[src/rtl/jtkicker_obj_romslot_if.sv]
// ---------------------------------------------------------------------------
// jtkicker_obj_romslot_if
//   Bundles the two buses around the object ROM slot:
//     - client side : rom_cs / rom_addr request, rom_ok / rom_data response
//     - SDRAM side  : sdram_req / sdram_addr request, sdram_ack / sdram_rdy /
//                     sdram_din response
//   Modports:
//     slave  : the ROM slot itself (answers the client, drives the SDRAM)
//     master : the surroundings (object drawer plus SDRAM controller)
// ---------------------------------------------------------------------------
interface jtkicker_obj_romslot_if #(
  parameter int AW = 13
) ();

  // Client bus
  logic          rom_cs;
  logic [AW-1:0] rom_addr;
  logic          rom_ok;
  logic [31:0]   rom_data;

  // SDRAM bus
  logic          sdram_req;
  logic [21:0]   sdram_addr;
  logic          sdram_ack;
  logic          sdram_rdy;
  logic [31:0]   sdram_din;

  modport slave (
    input  rom_cs, rom_addr, sdram_ack, sdram_rdy, sdram_din,
    output rom_ok, rom_data, sdram_req, sdram_addr
  );

  modport master (
    output rom_cs, rom_addr, sdram_ack, sdram_rdy, sdram_din,
    input  rom_ok, rom_data, sdram_req, sdram_addr
  );

endinterface

[src/rtl/jtkicker_obj_romslot.sv]
// ---------------------------------------------------------------------------
// jtkicker_obj_romslot
//   One-entry read cache between the object drawer and the SDRAM controller.
//   A hit (same word address as the cached tag, entry valid, FSM idle) answers
//   the client combinationally in the same cycle. A miss launches a single
//   SDRAM word read at OFFSET + rom_addr; the returned word is cached under
//   the address that was latched when the request was launched.
//
// Ports
//   clk          system clock, rising edge
//   rst          asynchronous active-high reset
//   downloading  ROM download in progress: invalidates the cache and blocks
//                new SDRAM requests
//   bus          jtkicker_obj_romslot_if.slave
//                  rom_cs, rom_addr   -> client read request
//                  rom_ok, rom_data   <- hit flag and cached word
//                  sdram_req/addr     <- level request, held until ack
//                  sdram_ack          -> request accepted (1-cycle pulse)
//                  sdram_rdy/din      -> read data valid (1-cycle pulse)
// ---------------------------------------------------------------------------
module jtkicker_obj_romslot #(
  parameter int          AW     = 13,
  parameter logic [21:0] OFFSET = 22'h0
) (
  input  logic                   clk,
  input  logic                   rst,
  input  logic                   downloading,
  jtkicker_obj_romslot_if.slave  bus
);

  typedef enum logic [1:0] {
    IDLE = 2'd0,
    REQ  = 2'd1,
    DATA = 2'd2
  } state_t;

  state_t        state;
  state_t        state_nx;

  // Cache entry
  logic          valid;
  logic [AW-1:0] tag;
  logic [31:0]   data;

  // Address of the fetch in flight; becomes the tag once the data lands
  logic [AW-1:0] pend_tag;

  logic          sdram_req;
  logic [21:0]   sdram_addr;

  // FSM strobes
  logic          hit;
  logic          start;   // launch a new SDRAM read this edge
  logic          accept;  // SDRAM took the request this edge
  logic          fill;    // SDRAM data is written into the cache this edge

  // Hits are only served from IDLE so a stale entry can never answer while
  // a fetch is outstanding, even when the address matches the old tag.
  assign hit = bus.rom_cs & valid & (tag == bus.rom_addr) & (state == IDLE);

  // -------------------------------------------------------------------------
  // Next-state and strobe logic
  // -------------------------------------------------------------------------
  // NOTE: every signal assigned here gets a default first; a branch that left
  // one unassigned would turn it into a latch.
  always_comb begin
    state_nx = state;
    start    = 1'b0;
    accept   = 1'b0;
    fill     = 1'b0;
    unique case (state)
      IDLE: begin
        if (bus.rom_cs && !hit && !downloading) begin
          start    = 1'b1;
          state_nx = REQ;
        end
      end
      REQ: begin
        // A data strobe coinciding with the ack belongs to no request of
        // ours yet, so only the ack is honoured here.
        if (bus.sdram_ack) begin
          accept   = 1'b1;
          state_nx = DATA;
        end
      end
      DATA: begin
        if (bus.sdram_rdy) begin
          fill     = 1'b1;
          state_nx = IDLE;
        end
      end
      default: state_nx = IDLE;
    endcase
  end

  // -------------------------------------------------------------------------
  // State register
  // -------------------------------------------------------------------------
  // NOTE: sequential state uses non-blocking assignments so every register
  // samples the values from before the edge, independent of statement order.
  always_ff @(posedge clk or posedge rst) begin
    if (rst) begin
      state <= IDLE;
    end else begin
      state <= state_nx;
    end
  end

  // -------------------------------------------------------------------------
  // SDRAM request register
  // -------------------------------------------------------------------------
  // The address is a full 22-bit sum so a region placed near the top of the
  // SDRAM wraps around to the bottom.
  always_ff @(posedge clk or posedge rst) begin
    if (rst) begin
      sdram_req  <= 1'b0;
      sdram_addr <= 22'd0;
      pend_tag   <= '0;
    end else begin
      if (start) begin
        sdram_req  <= 1'b1;
        sdram_addr <= OFFSET + 22'(bus.rom_addr);
        pend_tag   <= bus.rom_addr;
      end else if (accept) begin
        sdram_req  <= 1'b0;
      end
    end
  end

  // -------------------------------------------------------------------------
  // Cache entry
  // -------------------------------------------------------------------------
  // A download rewrites the ROM underneath us, so it wins over a fill that
  // lands in the same cycle: the word is stored but never marked valid.
  always_ff @(posedge clk or posedge rst) begin
    if (rst) begin
      valid <= 1'b0;
      tag   <= '0;
      data  <= 32'd0;
    end else begin
      if (fill) begin
        data <= bus.sdram_din;
        tag  <= pend_tag;
      end
      if (downloading) begin
        valid <= 1'b0;
      end else if (fill) begin
        valid <= 1'b1;
      end
    end
  end

  // -------------------------------------------------------------------------
  // Outputs
  // -------------------------------------------------------------------------
  assign bus.rom_ok     = hit;
  assign bus.rom_data   = data;
  assign bus.sdram_req  = sdram_req;
  assign bus.sdram_addr = sdram_addr;

endmodule
[src/flat_wrapper.sv]
// flat-port wrapper written by rule: the top's interface ports become plain ports
module jtkicker_obj_romslot_flat 
#(
  parameter int          AW     = 13,
  parameter logic [21:0] OFFSET = 22'h0
)
  (clk, rst, downloading, bus_rom_cs, bus_rom_addr, bus_sdram_ack, bus_sdram_rdy, bus_sdram_din, bus_rom_ok, bus_rom_data, bus_sdram_req, bus_sdram_addr);
  jtkicker_obj_romslot_if #(.AW(AW)) bus_i ();
  input  logic clk;
  input  logic rst;
  input  logic downloading;
  input wire logic [$bits(bus_i.rom_cs)-1:0] bus_rom_cs;
  input wire logic [$bits(bus_i.rom_addr)-1:0] bus_rom_addr;
  input wire logic [$bits(bus_i.sdram_ack)-1:0] bus_sdram_ack;
  input wire logic [$bits(bus_i.sdram_rdy)-1:0] bus_sdram_rdy;
  input wire logic [$bits(bus_i.sdram_din)-1:0] bus_sdram_din;
  output wire logic [$bits(bus_i.rom_ok)-1:0] bus_rom_ok;
  output wire logic [$bits(bus_i.rom_data)-1:0] bus_rom_data;
  output wire logic [$bits(bus_i.sdram_req)-1:0] bus_sdram_req;
  output wire logic [$bits(bus_i.sdram_addr)-1:0] bus_sdram_addr;
  assign bus_i.rom_cs = bus_rom_cs;
  assign bus_i.rom_addr = bus_rom_addr;
  assign bus_i.sdram_ack = bus_sdram_ack;
  assign bus_i.sdram_rdy = bus_sdram_rdy;
  assign bus_i.sdram_din = bus_sdram_din;
  assign bus_rom_ok = bus_i.rom_ok;
  assign bus_rom_data = bus_i.rom_data;
  assign bus_sdram_req = bus_i.sdram_req;
  assign bus_sdram_addr = bus_i.sdram_addr;
  jtkicker_obj_romslot #(.AW(AW), .OFFSET(OFFSET)) u_core (.clk(clk), .rst(rst), .downloading(downloading), .bus(bus_i));
endmodule
[config.mk]
export PLATFORM = asap7
export DESIGN_NAME = jtkicker_obj_romslot_flat
export DESIGN_NICKNAME = d
export VERILOG_FILES = /design/src/rtl/jtkicker_obj_romslot_if.sv /design/src/rtl/jtkicker_obj_romslot.sv /design/src/flat_wrapper.sv
export SDC_FILE = /design/constraint.sdc
export NUM_CORES = 1
export LEC_CHECK = 0
export ABC_AREA = 1
export BUFFER_PORTS_ARGS = -buffer_cell BUFx4_ASAP7_75t_R
export CAP_MARGIN = 25
export CORE_MARGIN = 1.2
export CORE_UTILIZATION = 38
export CORNER = BC
export DETAILED_ROUTE_END_ITERATION = 6
export HOLD_SLACK_MARGIN = 8.0
export PLACE_DENSITY = 0.69
export RECOVER_POWER = 50
export SYNTH_ARGS = -nofsm -noshare
export SYNTH_HDL_FRONTEND = slang
export SYNTH_SLANG_ARGS = --single-unit
export TNS_END_PERCENT = 1
[constraint.sdc]
# times in ps, capacitances in fF
create_clock -name clk -period 261 [get_ports clk]
set_input_delay 65.25 -clock clk [delete_from_list [all_inputs] [get_ports clk]]
set_output_delay 65.25 -clock clk [all_outputs]
set_load 5 [all_outputs]
==> summary.txt, run 1 <==
Route
  – Routed vias/inst: 5.606
  – M3 wire len: 454 µm
  – Vias: 3,431
  – Final antenna-violating net count: 0
  – Wire length on M4: 126 µm
  – Drt first pass iters: 2
  – DR WL/cell: 1.639 µm
  – DRC viols: 0
  – Wl on M2: 380 µm
  – Initial drt markers: 76
  – WL final: 1003 µm

Synth
  – Syn Area/Cell: 0.1380 µm²
  – XOR/XNOR share of the synthesized area: 2.589%
  – Largest family of logic cells by synthesized area: simple AND/OR/NAND/NOR gates
  – Mapped Area: 49.56 µm²
  – Synth Register Bits: 62
  – Adder-Cell Fraction of Synth Area: 0%
  – Unique masters post-synth: 25
  – Simple-Gate Fraction of Synth Area: 27.45%
  – Complex-gate fraction of the synthesized area: 11.15%
  – Sequential area share after synthesis: 47.43%
  – Synth warnings: 1
  – Post-synthesis cell count: 359

Timing
  – Setup-failing EPs final: 0
  – Fmax achieved: 3939 MHz
  – Slew @ Worst Pin: 138.5 ps
  – Clock skew: 2.961 ps
  – Fin. Hold Viols: 0
  – Tcrit/Tclk final: 97.26%
  – Unrepaired setup endpoints after global routing: yes
  – Max transition margin: 56.73%
  – Max-slew violation count: 0
  – Min Tclk post-route: 253.9 ps

Die
  – Width of the die: 13.82 µm
  – IO Pins: 107
  – Die extent in y: 13.82 µm
  – Initial core utilization: 39.48%
  – Core box area: 125.5 µm²
  – DIE AREA: 191.0 µm²
  – Row count: 41

CTS
  – Clock Latency Late Sink: 47 ps
  – Clk buf depth: 2
  – CTS Buf Count: 9
  – Number of H-tree levels: 3
  – CTS sink count: 62
  – Hold_buf cts: 0
  – CTS tree: built
  – Clock transition at path regs: 17 ps
  – CTS Root Cell: BUFx4

Critical path
  – R2R Path Start: u_core.state[1]$_DFFE_PP0P_
  – CP endpoint kind: primary output
  – Critical Path Source: u_core.tag[2]$_DFFE_PP0P_
  – Startpoint types: flop
  – Critical R2R Capture: u_core.valid$_DFFE_PP0P_
  – Crit path to: bus_rom_ok
  – Worst Reg-to-Reg Cells: 5
  – Critical path peak fanout: 4
  – Worst EP required: 196 ps
  – Worst reg-to-reg setup slack: 62 ps
  – Kind of critical path: reg -> out
  – WP data arrival: 189 ps

Finish
  – Share of cells above drive strength 1: 31.51%
  – Most common cell after layout, fill and taps aside: BUFx4
  – Non-Filler Instances: 612
  – Most frequent cells in the layout: BUFx4 (105), DFFASRHQNx1 (62), TIEHIx1 (62), INVx1 (60), AO21x1 (46)
  – # diodes: 0
  – P&R area growth vs syn: 32.63%
  – Layout net count: 576
  – Post-layout util: 52.36%

Power and ir drop
  – Worst vdd ir: 7.254 mV
  – Power density over cell area: 30,370 mW/mm²
  – Pleak: 33.30 nW

GRT
  – GRT Residual Overflow: 0
  – Largest net degree at the start of global routing: 43
  – Vias in the first global route: 3,376
  – Total track usage: 6.642%
  – Global-route wire length before repair: 1649 µm

Run status
  – Status: finished clean

Placement
  – Dpl cells: 584
  – PortBufs: 97
  – GPL Wtd Cong: 0.5291
  – Hpwl dp: 765.8 µm

Worst hold path
  – Hold Crit Class: in -> reg

Flow run
  – Max-cap violations: 0
==> cells by family after synthesis <==
kind of cell              Yosys count
DFF                                62
AOI/OAI and AO/OA                  58
other                               2
and+or+nand+nor                   137
buffers and inverters              92
xor gates and xnor gates            8
==> state kept, by name, indices dropped and copies added (netlist names) <==
signal and count:
u_core.pend_tag 13, u_core.bus.rom_data 32, u_core.valid 1, u_core.state 2
u_core.bus.sdram_req 1, u_core.tag 13
==> final cells by class <==
class	instances	area [µm²]
Fill cell	713	59.81
Timing Repair Buffer	118	11.84
Clock inverter	5	0.4666
Sequential cell	62	23.50
Clock buffer	11	1.385
Tap cell	82	2.391
Inverter	60	2.624
Tie cell	71	3.106
Multi-Input combinational cell	203	20.41
==> what timing repair did <==
action                     4_1_cts  5_1_grt
setup endpoints to repair        1        1
gates resized for setup          0        2
pin swaps                        0        5
cloned                           0        0
setup buffers                    9        3
==> power by group <==
group / total, W / leakage [nW] / internal [W] / switching, W
clock network: 0.000295 / 1.50 / 0.000147 / 0.000148
logic: 0.00105 / 24.8 / 0.000487 / 0.000563
registers: 0.000651 / 7.00 / 0.000559 / 0.0000922
==> worst min-delay path by stage <==
stage / from / to / slack [ps] / depth (start not counted)
4_1_cts: bus_sdram_ack / u_core.state[0]$_DFFE_PP0P_ / 27 / 2
3_5_place_dp: u_core.bus.sdram_req$_DFFE_PP0P_ / u_core.bus.sdram_req$_DFFE_PP0P_ / 38 / 1
5_1_grt: bus_sdram_ack / u_core.state[0]$_DFFE_PP0P_ / 26 / 2
6_report: bus_sdram_ack / u_core.state[0]$_DFFE_PP0P_ / 27 / 2
3_3_place_gp: u_core.bus.sdram_req$_DFFE_PP0P_ / u_core.bus.sdram_req$_DFFE_PP0P_ / 38 / 1
2_1_floorplan: u_core.bus.sdram_req$_DFFE_PP0P_ / u_core.bus.sdram_req$_DFFE_PP0P_ / 37 / 1
==> routing by layer <==
layer / vias up / track usage [%] / share of wire [%]
M4: 58 / 4.043 / 13
M2: 1820 / 14.47 / 38
M6: 0 / 0 / 0
M7: - / 0 / 0
M5: 0 / 2.315 / 4.2
M1: 1345 / - / -
M3: 208 / 12.09 / 45
==> critical path, cell delays in order, from the launching register on <==
cell	delay, ps
DFFASRHQNx1	57
NAND2x1	20
OAI21x1	12
NOR2x1	16
NAND3x2	10
NOR2x1	11
BUFx6f	15
==> cells in the mapped netlist <==
cell type | number | area (µm²)
NOR2x2 | 2 | 0.2916
NAND2x1 | 42 | 3.674
BUFx4f | 3 | 0.3499
TIELOx1 | 1 | 0.04374
OA21x2 | 1 | 0.1021
NAND3x2 | 1 | 0.2916
DFFASRHQNx1 | 62 | 23.50
XNOR2x2 | 2 | 0.3208
BUFx12f | 1 | 0.2624
NOR3x1 | 1 | 0.1604
INVx1 | 60 | 2.624
BUFx3 | 4 | 0.3499
NOR2x1 | 35 | 3.062
AOI21x1 | 1 | 0.1166
AO21x1 | 46 | 4.024
AND2x4 | 1 | 0.1458
OAI22x1 | 2 | 0.2916
XOR2x2 | 6 | 0.9623
AND3x1 | 35 | 3.062
OAI21x1 | 6 | 0.6998
BUFx6f | 3 | 0.4374
TIEHIx1 | 1 | 0.04374
AOI22x1 | 2 | 0.2916
NAND2x2 | 20 | 2.916
BUFx2 | 21 | 1.531
==> per-stage QoR <==
stage	TNS (ps)	hold slack [ps]	cell area [µm²]	total power [W]	setup slack [ps]
final	0	27.32	65.73	0.001996	7.148
after global routing	-2.564	25.98	65.73	0.002066	-2.564
after CTS	0	26.65	65.55	0.001999	0.8659
after detailed placement	0	38.41	62.85	0.001663	21.59
after global placement	0	38.27	62.85	0.001657	22.29
after floorplan	0	36.96	52.58	0.001401	50.93
Note: power is estimated with default switching activity, not from simulation.
==> run 2: changes to the inputs <==
==> constraint.sdc (replaced) <==
# times in ps, capacitances in fF
create_clock -name clk -period 261 [get_ports clk]
set_input_delay 65.25 -clock clk [delete_from_list [all_inputs] [get_ports clk]]
set_output_delay 65.25 -clock clk [all_outputs]
set_load 1 [all_outputs]
==> summary.txt, run 2 (same netlist as run 1, synthesis figures left out) <==
Run status
  – Status: finished clean (unchanged)

Die
  – IO Pins: 107 (unchanged)
  – Core box area: 125.5 µm² (unchanged)
  – Initial core utilization: 39.48% (unchanged)
  – DIE AREA: 191.0 µm² (unchanged)
  – Row count: 41 (unchanged)
  – Width of the die: 13.82 µm (unchanged)
  – Die extent in y: 13.82 µm (unchanged)

Placement
  – GPL Wtd Cong: 0.5288 (was 0.5291)
  – Hpwl dp: 771.3 µm (was 765.8 µm)
  – PortBufs: 97 (unchanged)

CTS
  – CTS Root Cell: BUFx4 (unchanged)
  – CTS Buf Count: 9 (unchanged)
  – Clock Latency Late Sink: 45 ps (was 47 ps)
  – CTS tree: built (unchanged)
  – Number of H-tree levels: 3 (unchanged)
  – Post-CTS sizing: 0 (unchanged)
  – Clk buf depth: 2 (unchanged)
  – Clock transition at path regs: 15 ps (was 17 ps)
  – CTS sink count: 62 (unchanged)

Timing
  – Clock skew: 2.467 ps (was 2.961 ps)
  – Setup-failing EPs final: 0 (unchanged)
  – Fmax achieved: 3965 MHz (was 3939 MHz)
  – Min Tclk post-route: 252.2 ps (was 253.9 ps)
  – Tcrit/Tclk final: 96.64% (was 97.26%)
  – Fin. Hold Viols: 0 (unchanged)
  – Max-slew violation count: 0 (unchanged)
  – Max transition margin: 57.24% (was 56.73%)
  – Slew @ Worst Pin: 136.8 ps (was 138.5 ps)
  – Setup TNS after final layout: 0 ps (unchanged)
  – Unrepaired setup endpoints after global routing: no (was yes)

Critical path
  – Startpoint types: flop (unchanged)
  – Worst reg-to-reg setup slack: 60 ps (was 62 ps)
  – Kind of critical path: reg -> out (unchanged)
  – CP Cell Sequence: NOR2x1, NOR2x1, NAND2x1, NOR2x1, NAND2x1, NOR2x1, BUFx4 (was NAND2x1, OAI21x1, NOR2x1, NAND3x2, NOR2x1, BUFx6f)
  – Worst EP required: 196 ps (about the same)
  – CP max stage cell: DFFASRHQNx1 (unchanged)
  – Buffers & Inverters on Critical Path: 1 (unchanged)
  – Critical path peak fanout: 4 (unchanged)
  – Crit-path max cell delay: 54 ps (was 57 ps)
  – Crit-path leading delay family: simple AND/OR/NAND/NOR gates (was flip-flops)
  – CP endpoint kind: primary output (unchanged)
  – Most frequent cell on the critical path: NOR2x1 (unchanged)
  – WP data arrival: 187 ps (was 189 ps)

GRT
  – M4 Use GR: 3.920% (was 4.043%)
  – Global-route wire length before repair: 1648 µm (was 1649 µm)
  – Most Crowded Layer GR: M2 (unchanged)
  – GRT Residual Overflow: 0 (unchanged)
  – GR Layer Usage M2: 14.28% (was 14.47%)
  – Total track usage: 6.598% (was 6.642%)
  – Vias in the first global route: 3,368 (was 3,376)
  – Largest net degree at the start of global routing: 43 (unchanged)
  – GRT M3 Usage: 11.88% (was 12.09%)

Route
  – DRC viols: 0 (unchanged)
  – Drt first pass iters: 3 (was 2)
  – WL final: 1004 µm (was 1003 µm)
  – DR WL/cell: 1.646 µm (was 1.639 µm)
  – Vias: 3,461 (was 3,431)
  – Final antenna-violating net count: 0 (unchanged)
  – Initial drt markers: 79 (was 76)
  – Routed vias/inst: 5.674 (was 5.606)

Power and ir drop
  – Worst vdd ir: 6.496 mV (was 7.254 mV)
  – Power density over cell area: 27,890 mW/mm² (was 30,370 mW/mm²)
  – Pleak: 33.22 nW (was 33.30 nW)

Finish
  – Layout net count: 574 (was 576)
  – Max reg flops: 32 (unchanged)
  – Most frequent cells in the layout: BUFx4 (106), DFFASRHQNx1 (62), TIEHIx1 (62), INVx1 (60), AO21x1 (46) (was BUFx4 (105), DFFASRHQNx1 (62), TIEHIx1 (62), INVx1 (60), AO21x1 (46))
  – Most common cell after layout, fill and taps aside: BUFx4 (unchanged)
  – P&R area growth vs syn: 32.63% (unchanged)
  – Post-layout util: 52.36% (unchanged)
  – Share of cells above drive strength 1: 31.25% (was 31.51%)
  – # diodes: 0 (unchanged)

Worst hold path
  – Hold Crit Class: in -> reg (unchanged)

Flow run
  – Max-cap violations: 0 (unchanged)
[run 2: metrics by stage]
step | instances | cell area (µm²) | hold slack (ps) | setup WS, ps | total power (W)
2_1_floorplan | 428 | 52.58 | 36.96 | 58.37 | 0.001223
3_3_place_gp | 584 | 62.85 | 38.27 | 25.92 | 0.001478
3_5_place_dp | 584 | 62.85 | 39.04 | 24.85 | 0.001485
4_1_cts | 601 | 65.01 | 28.05 | 0.6075 | 0.001810
5_1_grt | 610 | 65.73 | 27.58 | 0.1130 | 0.001903
6_report | 610 | 65.73 | 28.84 | 8.766 | 0.001833
[run 2: repair_timing]
| item | 4_1_cts | 5_1_grt |
|---|---|---|
| pin swaps | 0 | 1 |
| hold buffers | 0 | 0 |
| setup buffers | 1 | 9 |
| setup endpoints to repair | 1 | 1 |
[run 2: path summary, 6_finish.rpt]
check	depth (start not counted)	startpoint	endpoint
min	2	bus_sdram_ack	u_core.state[0]$_DFFE_PP0P_
max	7	u_core.tag[12]$_DFFE_PP0P_	bus_rom_ok
min reg2reg	1	u_core.bus.sdram_req$_DFFE_PP0P_	u_core.bus.sdram_req$_DFFE_PP0P_
max in group asynchronous	3	rst	u_core.pend_tag[8]$_DFFE_PP0P_
max reg2reg	5	u_core.state[1]$_DFFE_PP0P_	u_core.valid$_DFFE_PP0P_
min in group asynchronous	2	rst	u_core.bus.rom_data[25]$_DFFE_PP0P_
[run 2: final cells by class]
type / count / area, µm²
Tap cell: 82 / 2.391
Sequential cell: 62 / 23.50
Inverter: 60 / 2.624
Multi-Input combinational cell: 203 / 20.41
Tie cell: 71 / 3.106
Timing Repair Buffer: 116 / 11.62
Clock inverter: 1 / 0.08748
Clock buffer: 15 / 1.983
Fill cell: 717 / 59.81
[run 2: per-layer routing]
layer,vias up,routed length (µm)
M6,0,0
M4,57,128
M2,1859,377
M3,204,453
M5,0,45
M1,1341,-
M7,-,0
[run 2: report_power, final]
part           total (W)  internal (W)  switching (W)
Clock           0.000320      0.000192       0.000128
Sequential      0.000654      0.000560      0.0000940
Combinational   0.000860      0.000476       0.000384
==> run 3: changes to the inputs <==
--- a/config.mk
+++ b/config.mk
@@ -13,7 +13,6 @@
 export CORNER = BC
 export DETAILED_ROUTE_END_ITERATION = 6
 export HOLD_SLACK_MARGIN = 8.0
-export PLACE_DENSITY = 0.69
 export RECOVER_POWER = 50
 export SYNTH_ARGS = -nofsm -noshare
 export SYNTH_HDL_FRONTEND = slang
==> summary.txt, run 3 (same netlist as run 1, synthesis figures left out) <==
Run status
  – Status: finished clean (unchanged)

Finish
  – Most common cell after layout, fill and taps aside: BUFx4 (unchanged)
  – Non-Filler Instances: 612 (was 610)
  – P&R area growth vs syn: 32.60% (was 32.63%)
  – # diodes: 0 (unchanged)
  – Most frequent cells in the layout: BUFx4 (106), DFFASRHQNx1 (62), TIEHIx1 (62), INVx1 (60), AO21x1 (46) (unchanged)
  – Layout net count: 578 (was 574)
  – Share of cells above drive strength 1: 31.51% (was 31.25%)
  – Fill cell count: 716 (was 717)
  – Max reg flops: 32 (unchanged)

Power and ir drop
  – Pleak: 33.25 nW (was 33.22 nW)
  – Psw: 0.0006081 W (was 0.0006056 W)
  – Switching fraction of total power: 33.62% (was 33.03%)
  – Worst vdd ir: 6.481 mV (was 6.496 mV)
  – Power density over cell area: 27,530 mW/mm² (was 27,890 mW/mm²)
  – Clock power frac: 15.7% (was 17.4%)
  – Combinational power share: 48.3% (was 46.9%)
  – P_int: 0.001201 W (was 0.001228 W)
  – Flop pwr share: 36.0% (was 35.7%)

Critical path
  – CP max stage cell: DFFASRHQNx1 (unchanged)
  – Startpoint types: flop (unchanged)
  – Worst EP required: 196 ps (about the same)
  – CP endpoint kind: primary output (unchanged)
  – Buffers & Inverters on Critical Path: 1 (unchanged)
  – Crit-path max cell delay: 52 ps (was 54 ps)
  – WP data arrival: 187 ps (about the same)
  – Critical path peak fanout: 4 (unchanged)
  – CP Cell Sequence: AND2x4, NOR2x2, NAND2x1, NOR2x1, NAND2x1, NOR2x1, BUFx4 (was NOR2x1, NOR2x1, NAND2x1, NOR2x1, NAND2x1, NOR2x1, BUFx4)
  – Crit-path leading delay family: simple AND/OR/NAND/NOR gates (unchanged)
  – Kind of critical path: reg -> out (unchanged)

Timing
  – Unrepaired setup endpoints after global routing: no (unchanged)
  – Slew @ Worst Pin: 166.1 ps (was 136.8 ps)
  – Max transition margin: 48.10% (was 57.24%)
  – Setup-failing EPs final: 0 (unchanged)
  – Fmax achieved: 3968 MHz (was 3965 MHz)
  – Min Tclk post-route: 252.0 ps (was 252.2 ps)
  – Tcrit/Tclk final: 96.57% (was 96.64%)
  – Setup TNS after final layout: 0 ps (unchanged)
  – Max-slew violation count: 0 (unchanged)
  – Clock skew: 2.287 ps (was 2.467 ps)
  – Fin. Hold Viols: 0 (unchanged)

Placement
  – Dpl cells: 584 (unchanged)
  – Hpwl dp: 753.6 µm (was 771.3 µm)
  – PortBufs: 97 (unchanged)
  – GPL Wtd Cong: 0.5403 (was 0.5288)

Route
  – DR WL/cell: 1.642 µm (was 1.646 µm)
  – Vias: 3,463 (was 3,461)
  – Routed vias/inst: 5.658 (was 5.674)
  – Drt first pass iters: 2 (was 3)
  – Initial drt markers: 79 (unchanged)
  – WL final: 1005 µm (was 1004 µm)
  – Wire length on M4: 104 µm (was 128 µm)
  – Wl on M2: 391 µm (was 377 µm)
  – Final antenna-violating net count: 0 (unchanged)
  – Uppermost routed layer: M5 (unchanged)
  – DRC viols: 0 (unchanged)
  – M3 wire len: 450 µm (was 453 µm)

Die
  – IO Pins: 107 (unchanged)
  – Core box area: 125.5 µm² (unchanged)
  – Width of the die: 13.82 µm (unchanged)
  – Initial core utilization: 39.48% (unchanged)
  – Die extent in y: 13.82 µm (unchanged)
  – Row count: 41 (unchanged)
  – DIE AREA: 191.0 µm² (unchanged)

CTS
  – CTS Buf Count: 9 (unchanged)
  – CTS sink count: 62 (unchanged)
  – Post-CTS sizing: 0 (unchanged)
  – Clock transition at path regs: 15 ps (about the same)
  – Number of H-tree levels: 3 (unchanged)
  – Clock Latency Late Sink: 45 ps (about the same)
  – CTS Root Cell: BUFx4 (unchanged)
  – CTS tree: built (unchanged)
  – Clk buf depth: 2 (unchanged)

GRT
  – Vias in the first global route: 3,326 (was 3,368)
  – Global-route wire length before repair: 1622 µm (was 1648 µm)
  – Largest net degree at the start of global routing: 37 (was 43)
  – GRT Residual Overflow: 0 (unchanged)
  – Total track usage: 6.651% (was 6.598%)

Flow run
  – Max-cap violations: 0 (unchanged)

Worst hold path
  – Hold Crit Class: in -> reg (unchanged)
run 3: what timing repair did:
action | CTS | global route
setup endpoints to repair | 1 | 1
hold buffers | 0 | 0
setup buffers | 5 | 9
pin swaps | 0 | 4
run 3: worst reg2reg max path: cells and delay by family (launching register included):
family / cells / stage delay (ps)
and+or+nand+nor: 6 / 66
DFF: 1 / 57
buffers and inverters: 2 / 47
AOI/OAI and AO/OA: 1 / 21
run 3: final cells by class:
cell class	instances	area [µm²]	share of cell area (%)
tap	82	2.391	3.639
sequential	62	23.50	35.77
inverter	60	2.624	3.994
clock inverter	2	0.1750	0.2663
multi-input combinational	203	20.41	31.06
tie	71	3.106	4.726
timing repair buffer	120	11.94	18.17
clock buffer	12	1.560	2.374
run 3: final timing paths:
kind                                                  startpoint                                  end  slack (ps)  cells past startpoint
min in group asynchronous                                    rst  u_core.bus.rom_data[22]$_DFFE_PP0P_          65                      2
worst max register to register         u_core.tag[7]$_DFFE_PP0P_       u_core.pend_tag[6]$_DFFE_PP0P_          56                      9
worst min-delay path                               bus_sdram_ack          u_core.state[0]$_DFFE_PP0P_          29                      2
worst min register to register  u_core.bus.sdram_req$_DFFE_PP0P_     u_core.bus.sdram_req$_DFFE_PP0P_          39                      1
max in group asynchronous                                    rst       u_core.pend_tag[9]$_DFFE_PP0P_          85                      3
worst max-delay path                  u_core.tag[12]$_DFFE_PP0P_                           bus_rom_ok           9                      7
run 3: metal layers:
layer,up-vias,global-route usage [%]
M1,1347,-
M4,70,3.673
M2,1853,14.38
M7,-,0
M5,0,3.365
M6,0,0
M3,193,11.72
run 3: through the flow:
step                total power [W]  setup WS [ps]  util (%)  area [µm²]  hold slack [ps]
finish                     0.001809          8.964     52.35       65.71            29.37
global route               0.001880         0.2455     52.35       65.71            26.57
CTS                        0.001789         0.1188     51.85       65.09            27.31
detailed placement         0.001484          24.22     50.12       62.91            38.41
global placement           0.001480          24.55     50.12       62.91            38.30
floorplan                  0.001223          58.37         -       52.58            36.96
run 3: power groups by stage:
| stage | sequential, W | combinational, W | clock, W |
|---|---|---|---|
| 3_5_place_dp | 0.000675 | 0.000808 | 0 |
| 6_report | 0.000651 | 0.000874 | 0.000285 |
| 4_1_cts | 0.000661 | 0.000838 | 0.000290 |
| 2_1_floorplan | 0.000642 | 0.000581 | 0 |
| 3_3_place_gp | 0.000674 | 0.000806 | 0 |
| 5_1_grt | 0.000660 | 0.000920 | 0.000300 |
